## config.mk

```make
export PLATFORM = asap7
export DESIGN_NAME = mandel_pixel_scheduler
export DESIGN_NICKNAME = d
export VERILOG_FILES = /design/src/rtl/mandel_pkg.sv /design/src/rtl/mandel_coord_gen.sv /design/src/rtl/mandel_pixel_scheduler.sv
export SDC_FILE = /design/constraint.sdc
export NUM_CORES = 2
export LEC_CHECK = 0
export BUFFER_PORTS_ARGS = -buffer_cell BUFx4_ASAP7_75t_R
export CAP_MARGIN = 20
export CORE_MARGIN = 1
export CORE_UTILIZATION = 45
export CORNER = WC
export CTS_CLUSTER_DIAMETER = 40
export DETAILED_ROUTE_END_ITERATION = 16
export PLACE_DENSITY = 0.74
export SLEW_MARGIN = 20
export SYNTH_ARGS = -nofsm -noshare
export SYNTH_HDL_FRONTEND = slang
export SYNTH_SLANG_ARGS = --single-unit
```

## constraint.sdc

```tcl
# times in ps, capacitances in fF
create_clock -name clk -period 8770 [get_ports clk]
set_input_delay 877 -clock clk [delete_from_list [all_inputs] [get_ports clk]]
set_output_delay 877 -clock clk [all_outputs]
set_load 2 [all_outputs]
```

## src/rtl/mandel_pkg.sv

```systemverilog
// mandel_pkg: fixed-point constants and state encodings shared by
// the mandelbrot pixel scheduler and its coordinate generator.
package mandel_pkg;

   localparam int FIX_W  = 27;
   localparam int FRAC_W = 23;

   // 4.23 two's complement constants
   localparam logic [FIX_W-1:0] ONE  = 27'h0800000;
   localparam logic [FIX_W-1:0] TWO  = 27'h1000000;
   localparam logic [FIX_W-1:0] FOUR = 27'h2000000;

   typedef enum logic [2:0] {
      S_IDLE,
      S_INIT,
      S_RUN,
      S_DRAIN,
      S_DONE
   } state_t;

   typedef enum logic [1:0] {
      SL_FREE,
      SL_LOAD,
      SL_RUN,
      SL_HELD
   } slot_t;

endpackage

```

## src/rtl/mandel_coord_gen.sv

```systemverilog
// mandel_coord_gen: raster walk (x, y, linear address) with
// incremental cr/ci stepping; additions wrap at FIX_W bits.
module mandel_coord_gen #(
   parameter int WIDTH  = 640,
   parameter int HEIGHT = 480,
   parameter int FIX_W  = 27,
   parameter int ADDR_W = 32
) (
   input  logic              clk,
   input  logic              reset,
   input  logic              init,
   input  logic              advance,
   input  logic [FIX_W-1:0]  cr_min,
   input  logic [FIX_W-1:0]  ci_max,
   input  logic [FIX_W-1:0]  dcr,
   input  logic [FIX_W-1:0]  dci,
   output logic [FIX_W-1:0]  cr_cur,
   output logic [FIX_W-1:0]  ci_cur,
   output logic [ADDR_W-1:0] addr,
   output logic              last_pixel
);
   import mandel_pkg::*;

   localparam int XW = $clog2(WIDTH + 1);
   localparam int YW = $clog2(HEIGHT + 1);

   logic [XW-1:0] x;
   logic [YW-1:0] y;
   logic          x_end;

   assign x_end      = (x == XW'(WIDTH - 1));
   assign last_pixel = x_end && (y == YW'(HEIGHT - 1));

   always_ff @(posedge clk or posedge reset) begin
      if (reset) begin
         x      <= '0;
         y      <= '0;
         addr   <= '0;
         cr_cur <= '0;
         ci_cur <= '0;
      end else if (init) begin
         x      <= '0;
         y      <= '0;
         addr   <= '0;
         cr_cur <= cr_min;
         ci_cur <= ci_max;
      end else if (advance) begin
         addr <= addr + ADDR_W'(1);
         if (x_end) begin
            x      <= '0;
            y      <= y + YW'(1);
            cr_cur <= cr_min;
            ci_cur <= ci_cur - dci;
         end else begin
            x      <= x + XW'(1);
            cr_cur <= cr_cur + dcr;
         end
      end
   end

endmodule

```

## src/rtl/mandel_pixel_scheduler.sv

```systemverilog
// mandel_pixel_scheduler: dispatches raster pixels to an iterator bank
// and streams {addr, count} results. Option: MANDEL_SCHED_RR_EN.
module mandel_pixel_scheduler #(
   parameter int N_ITER = 6,
   parameter int WIDTH  = 640,
   parameter int HEIGHT = 480,
   parameter int FIX_W  = 27,
   parameter int ADDR_W = 32
) (
   input  logic                    clk,
   input  logic                    reset,
   input  logic                    start,
   input  logic [FIX_W-1:0]        cr_min,
   input  logic [FIX_W-1:0]        ci_max,
   input  logic [FIX_W-1:0]        dcr,
   input  logic [FIX_W-1:0]        dci,
   output logic [N_ITER-1:0]       it_reset,
   output logic [N_ITER*FIX_W-1:0] it_cr,
   output logic [N_ITER*FIX_W-1:0] it_ci,
   input  logic [N_ITER-1:0]       it_flag,
   input  logic [N_ITER*FIX_W-1:0] it_n,
   output logic                    pix_valid,
   input  logic                    pix_ready,
   output logic [ADDR_W-1:0]       pix_addr,
   output logic [FIX_W-1:0]        pix_n,
   output logic                    busy,
   output logic                    done,
   output logic [31:0]             frame_cycles
);
   import mandel_pkg::*;

   localparam int IW = (N_ITER > 1) ? $clog2(N_ITER) : 1;

   state_t state, state_nx;

   slot_t             sst    [N_ITER];
   logic [FIX_W-1:0]  s_cr   [N_ITER];
   logic [FIX_W-1:0]  s_ci   [N_ITER];
   logic [ADDR_W-1:0] s_addr [N_ITER];
   logic [FIX_W-1:0]  n_arr  [N_ITER];

   logic [N_ITER-1:0] free_v;
   logic [N_ITER-1:0] cand_v;
   logic [IW-1:0]     dsp_idx;
   logic [IW-1:0]     ld_idx;
   logic [IW-1:0]     sel;

   logic start_ok;
   logic dsp_ok;
   logic load;
   logic take;
   logic last_pixel;

   logic [FIX_W-1:0]  cr_cur;
   logic [FIX_W-1:0]  ci_cur;
   logic [ADDR_W-1:0] addr_cur;

   mandel_coord_gen #(
      .WIDTH  (WIDTH),
      .HEIGHT (HEIGHT),
      .FIX_W  (FIX_W),
      .ADDR_W (ADDR_W)
   ) u_coord (
      .clk        (clk),
      .reset      (reset),
      .init       (start_ok),
      .advance    (dsp_ok),
      .cr_min     (cr_min),
      .ci_max     (ci_max),
      .dcr        (dcr),
      .dci        (dci),
      .cr_cur     (cr_cur),
      .ci_cur     (ci_cur),
      .addr       (addr_cur),
      .last_pixel (last_pixel)
   );

   for (genvar g = 0; g < N_ITER; g++) begin : g_pack
      assign it_cr[g*FIX_W +: FIX_W] = s_cr[g];
      assign it_ci[g*FIX_W +: FIX_W] = s_ci[g];
      assign n_arr[g] = it_n[g*FIX_W +: FIX_W];
   end

   // The slot parked in the output register stays HELD but is no
   // longer a candidate for the next load.
   always_comb begin
      free_v   = '0;
      cand_v   = '0;
      it_reset = '0;
      for (int i = 0; i < N_ITER; i++) begin
         free_v[i]   = (sst[i] == SL_FREE);
         cand_v[i]   = (sst[i] == SL_HELD) &&
                       !(pix_valid && sel == IW'(i));
         it_reset[i] = (sst[i] == SL_FREE) ||
                       (sst[i] == SL_LOAD);
      end
   end

   always_comb begin
      dsp_idx = '0;
      for (int i = N_ITER - 1; i >= 0; i--) begin
         if (free_v[i]) dsp_idx = IW'(i);
      end
   end

   always_comb begin
      ld_idx = '0;
`ifdef MANDEL_SCHED_RR_EN
      // walk downward so the nearest index above sel wins
      for (int k = N_ITER; k >= 1; k--) begin
         if (cand_v[(int'(sel) + k) % N_ITER])
            ld_idx = IW'((int'(sel) + k) % N_ITER);
      end
`else
      for (int i = N_ITER - 1; i >= 0; i--) begin
         if (cand_v[i]) ld_idx = IW'(i);
      end
`endif
   end

   assign start_ok = start &&
                     (state == S_IDLE || state == S_DONE);
   assign dsp_ok   = (state == S_INIT || state == S_RUN) &&
                     (|free_v);
   assign take     = pix_valid && pix_ready;
   assign load     = (!pix_valid || pix_ready) && (|cand_v);

   assign busy = (state == S_INIT) || (state == S_RUN) ||
                 (state == S_DRAIN);
   assign done = (state == S_DONE);

   always_ff @(posedge clk or posedge reset) begin
      if (reset) state <= S_IDLE;
      else       state <= state_nx;
   end

   always_comb begin
      state_nx = state;
      unique case (state)
         S_IDLE, S_DONE: begin
            if (start) state_nx = S_INIT;
         end
         S_INIT, S_RUN: begin
            if (dsp_ok && last_pixel) state_nx = S_DRAIN;
            else                      state_nx = S_RUN;
         end
         S_DRAIN: begin
            if ((&free_v) && !pix_valid) state_nx = S_DONE;
         end
         default: state_nx = S_IDLE;
      endcase
   end

   always_ff @(posedge clk or posedge reset) begin
      if (reset) begin
         for (int i = 0; i < N_ITER; i++) begin
            sst[i]    <= SL_FREE;
            s_cr[i]   <= '0;
            s_ci[i]   <= '0;
            s_addr[i] <= '0;
         end
      end else begin
         for (int i = 0; i < N_ITER; i++) begin
            unique case (sst[i])
               SL_FREE: begin
                  if (dsp_ok && dsp_idx == IW'(i)) begin
                     sst[i]    <= SL_LOAD;
                     s_cr[i]   <= cr_cur;
                     s_ci[i]   <= ci_cur;
                     s_addr[i] <= addr_cur;
                  end
               end
               SL_LOAD: sst[i] <= SL_RUN;
               SL_RUN: begin
                  if (it_flag[i]) sst[i] <= SL_HELD;
               end
               SL_HELD: begin
                  if (take && sel == IW'(i)) sst[i] <= SL_FREE;
               end
               default: sst[i] <= SL_FREE;
            endcase
         end
      end
   end

   // sel doubles as the last granted index for round-robin
   always_ff @(posedge clk or posedge reset) begin
      if (reset) begin
         pix_valid <= 1'b0;
         pix_addr  <= '0;
         pix_n     <= '0;
         sel       <= IW'(N_ITER - 1);
      end else if (load) begin
         pix_valid <= 1'b1;
         pix_addr  <= s_addr[ld_idx];
         pix_n     <= n_arr[ld_idx];
         sel       <= ld_idx;
      end else if (take) begin
         pix_valid <= 1'b0;
      end
   end

   always_ff @(posedge clk or posedge reset) begin
      if (reset)         frame_cycles <= '0;
      else if (start_ok) frame_cycles <= '0;
      else if (busy)     frame_cycles <= frame_cycles + 32'd1;
   end

endmodule

```

* Yosys cells after proc, flatten, opt, wreduce, memory -nomap -nowiden
Cells that the tools add are included.
** Operators by class
- Reductions and logical operators :: 80
- $lt $le $gt $ge :: 1
- Multiplexer cells :: 64
- Eq/ne operators :: 54
- Bitwise operators :: 1
- Add/sub/neg operators :: 6
** Operators with widths (count)
- $mux 27 :: 8
- $mux 32 :: 6
- $bmux 32 s3 :: 1
- $bmux 27 s3 :: 1
- $add 32x1->32 const B :: 2
- $pmux 2 s4 :: 6
- $mux 3 :: 14
- $mux 2 :: 18
- $logic_and 1x1->1 :: 31
- $mux 10 :: 3
- $add 27x27->27 :: 1
- $mux 9 :: 3
- $sub 27x27->27 :: 1
- $ne 2x1->1 const B :: 13
- $eq 2x2->1 const B :: 12
- $eq 3x2->1 const B :: 6
- $reduce_and 3->1 :: 6
- $reduce_and 2->1 :: 8
- $eq 3x3->1 const B :: 5
- $ne 2x2->1 const B :: 7
- $eq 2x1->1 const B :: 6
- $logic_not 2->1 :: 6
- $reduce_or 6->1 :: 2
- $add 10x1->10 const B :: 1
- other kinds (14) :: 39
** Storage, ports and cells
- Output and inout bits :: 424
- Input bits :: 280
- Word-level logic and storage cells :: 241
- Bits in registers :: 731

* Longest topological paths before layout
- Depth in word-level cells :: 14
- Mapped depth :: 13
- Depth with buffers taken out :: 12

* Cells and area by module
From an unflattened synthesis, not the netlist that was laid out.
** Second synthesis, totals
- Cell total of the unflattened synthesis :: 4000
- Area total of the unflattened synthesis :: 576.843 um^2
** By module, submodules not included
- mandel_pixel_scheduler :: cells each 3015, times used 1, area each 447.489 um^2
- mandel_coord_gen :: cells each 985, times used 1, area each 129.354 um^2

* Least setup slack after synthesis
No wires, ideal clock.
- Path type :: input port to flip-flop
- Start point :: in dcr[0]
- End point :: reg u_coord.cr_cur[26]
- Data required time :: 8734.1 ps
- Slack :: 7421.2 ps
- Setup time :: 35.9 ps
- Stages on the path :: 11
- Arrival time :: 1313.0 ps
- Buffers on the path :: 0
- Cells stage by stage :: AND2x2 > FAx1 > MAJx2 > OA211x2 > OA211x2 > OR2x2 > OAI21x1 > OA211x2 > OA211x2 > AO21x1 > AO221x1
** On the way
- Cells in the longest elaborated chain, start to end :: 4
** Ends and longest elaborated chain
- start: declaration :: RTL line mandel_pixel_scheduler.sv:15 : input logic [FIX_W-1:0] dcr,
- $add 27x27->27 :: RTL line mandel_coord_gen.sv:56 : cr_cur <= cr_cur + dcr;
- $mux 27 :: RTL line mandel_coord_gen.sv:49 : if (x_end) begin
- $mux 27 :: RTL line mandel_coord_gen.sv:47 : end else if (advance) begin
- $mux 27 :: RTL line mandel_coord_gen.sv:41 : end else if (init) begin
- end signal: assignment :: RTL line mandel_coord_gen.sv:45 : cr_cur <= cr_min;
- end signal: assignment :: RTL line mandel_coord_gen.sv:52 : cr_cur <= cr_min;
- end signal: assignment :: RTL line mandel_coord_gen.sv:56
- end: declaration :: RTL line mandel_coord_gen.sv:17 : output logic [FIX_W-1:0] cr_cur,
No other way between the ends. The select of a mux whose other input is x is not followed.
A chain may end at the register's enable or synchronous reset.

==> impl_results.md <==
* Vias per cell at 7.433
* Die H at 38.19 um
* Dpl hpwl at 10880 um
* Hold Startpoint: s_addr[19]
* Die ar. at 1458 sq um
* Worst Setup Start Kind: input pin
* CP required at 8934 ps
* Routed len/inst at 2.630 um
* Post CTS Setup Buffer Count at 0
* Synthesis warning total at 1
* HP Class: reg -> reg
* Final setup viols at 0
* Max_cap viols at 0
* Max clock buf depth at 3
* Max Fclk at 681.1 MHz
* All-Layer GR Usage at 0.1216
* I/O Buffers at 703
* Row cnt at 133
* Fillers at 6656
* # IOs at 704
* Flops & latches, synth at 731
* Actual slew at the worst max-slew pin at 302.1 ps
* First drt pass iteration count at 4
* Status: complete, no violations
* ANT nets after route at 0
* Setup Total Neg Slack at 0 ps
* Clock Skews at 19.11 ps
* Slew headroom at 0.05582
* WS Path Type: in -> async
* Min cycle time layout at 1468 ps
* Sequential cell area fraction in the yosys report at 0.4702
* Tot Pwr at 0.0004527 W
* Synthesized area per cell at 0.1392 sq um
* WL M4 at 2286 um
* Largest net degree at the start of global routing at 106
* Clock transition at the registers of the reported paths at 22 ps
* Critical Path Sink Type: asynchronous set/reset pin
* Final period util at 0.1674
* Global route overflow at 0
* DRC at 0
* Latest clock arrival within the worst-skew pair at 149 ps
* Cts hold-fix bufs at 0
* Power density cells at 641.1 nW/um^2
* Vias at 43210
* Vias in the first global route at 38110
* R2R Setup Slk at 7842 ps
* Root buffer selected by CTS: BUFx8
* Reg2reg start: sel[0]
* RSZ-0062 raised after global routing: false
* DR WL M3 at 7140 um
* First-pass GRT wire length at 22590 um
* Crit-path max FO at 62
* Crit path DAT at 1632 ps
* Final Max Tran Viols at 0
* Dominant synthesized flop cell: DFFASRHQNx1
* CP startpoint: reset
* Clock sink count at 731
* Syn-to-layout area delta at 19.79%
* Synth cell types at 44
* Final nets at 5733
* CTS Buf Count at 42
* Initial Utilization at 0.4543
* GPL Wtd Cong at 0.5873
* Final hold vios at 0
* Routed WL at 15290 um
* Post-synth ARST share at 1.000
* Cell Area, Synth at 589.4 sq um
* Cells after Synth at 4233
* Most frequent cells in the layout: DFFASRHQNx1, TIEHIx1, BUFx4
* Core region area at 1297 sq um
* CTS tree: built
* Area after DPL at 684.7 sq um
* Fraction of layout cells with a size suffix above 1 at 0.3638
* Wire length on M2 at 5328 um
* 1st-iter DRT viols at 1111
* Final Cell Area at 706.1 sq um
* H-tree levels at 2
* Diode count at 0
* Post_cts resized at 0
* Leak Pwr at 7400 nW
* Die W at 38.19 um
* Worst IR drop on VDD at 0.0003822 V
[state kept, by name, summed over array words and instances (netlist names)]
| register | count |
|---|---|
| u_coord.cr_cur | 27 |
| sst | 12 |
| pix_n | 27 |
| u_coord.ci_cur | 27 |
| sel | 3 |
| s_addr | 192 |
| pix_valid | 1 |
| state | 3 |
| u_coord.y | 9 |
| it_cr | 162 |
| it_ci | 162 |
| frame_cycles | 32 |
| pix_addr | 32 |
| u_coord.addr | 32 |
| u_coord.x | 10 |
[Yosys cell counts (2+ instances only)]
cell type / number / area, sq um
AO22x1: 5 / 0.6561
DFFASRHQNx1: 731 / 277.1
FAx1: 2 / 0.4082
AND3x1: 108 / 9.448
AOI22x1: 14 / 2.041
OA211x2: 167 / 19.48
OR3x1: 108 / 9.448
NAND3x1: 2 / 0.3208
OA21x2: 389 / 39.70
OA22x2: 6 / 0.8748
NOR2x1: 34 / 2.974
AO211x2: 3 / 0.6998
OR2x2: 53 / 4.636
AO221x1: 10 / 1.458
OA31x2: 6 / 1.312
AO222x2: 3 / 0.5249
XOR2x2: 49 / 7.859
AOI21x1: 226 / 26.36
AO32x1: 24 / 2.799
OAI21x1: 92 / 10.73
INVx1: 603 / 26.38
AND4x1: 7 / 0.7144
AOI211x1: 4 / 0.6998
AO21x1: 260 / 22.74
OR4x2: 3 / 0.3499
OR4x1: 27 / 2.756
BUFx3: 2 / 0.1750
OAI22x1: 6 / 0.8748
OR5x2: 3 / 0.3937
NOR3x1: 6 / 0.9623
OR5x1: 6 / 0.6998
AND2x4: 2 / 0.2916
OR2x4: 2 / 0.2333
MAJx2: 40 / 5.249
AND5x1: 5 / 0.5832
AND2x2: 338 / 29.57
BUFx2: 335 / 24.42
NAND2x1: 479 / 41.90
XNOR2x2: 68 / 10.91
[kinds of logic (layout without fill, tap and decap cells)]
kind of cell,count (synthesis),in the layout,share of synthesized area
other cells,1,731,0.00007421
compound gates,1216,1216,0.2226
flops,731,731,0.4702
buf+inv,941,1459,0.08658
fa+ha+maj,42,42,0.009598
xor+xnor,117,117,0.03184
simple gates,1185,1185,0.1792
[cell type report]
class,instances,area (sq um),area share
tap,333,9.710,0.01375
clock inverter,12,1.050,0.001487
sequential,731,277.1,0.3925
tie,731,31.97,0.04529
timing repair buffer,781,82.65,0.1171
clock buffer,62,15.83,0.02243
inverter,604,26.48,0.03750
multi-input combinational,2560,261.2,0.3700
[power breakdown]
group          internal [W]  switching (W)  total [W]
registers          0.000123      0.0000226   0.000147
clock network     0.0000300      0.0000272  0.0000575
logic              0.000132       0.000110   0.000248
[path summary, 6_finish.rpt]
kind | cells after the start | end
max | 8 | it_cr[12]
min | 1 | s_addr[19]
max reg2reg | 14 | pix_addr[15]
min reg2reg | 1 | s_addr[19]
max in group clk | 8 | u_coord.ci_cur[19]
min in group asynchronous | 2 | pix_n[10]
[stage by stage]
| stage | worst slack [ps] | hold WS (ps) | utilization | std cells |
|---|---|---|---|---|
| 2_1_floorplan | 3471 | 79.39 | - | 4963 |
| 3_3_place_gp | 7194 | 82.16 | 0.5270 | 5716 |
| 3_5_place_dp | 7188 | 82.74 | 0.5278 | 5724 |
| 4_1_cts | 7346 | 82.56 | 0.5408 | 5798 |
| 5_1_grt | 7271 | 83.87 | 0.5443 | 5814 |
| 6_report | 7302 | 81.92 | 0.5443 | 5814 |
[routing by layer]
| metal | track usage | part of all wire |
|---|---|---|
| M2 | 0.2866 | 0.35 |
| M7 | 0 | 0 |
| M3 | 0.2352 | 0.47 |
| M5 | 0.02645 | 0.035 |
| M4 | 0.05226 | 0.15 |
| M6 | 0 | 0 |
[worst max-delay path, cell delays in order]
cell	delay (ps)
BUFx4	38
INVx4	60
BUFx5	126
BUFx5	132
BUFx5	128
BUFx5	92
BUFx16f	48
BUFx16f	50
Power figures use the tool's default switching activity.
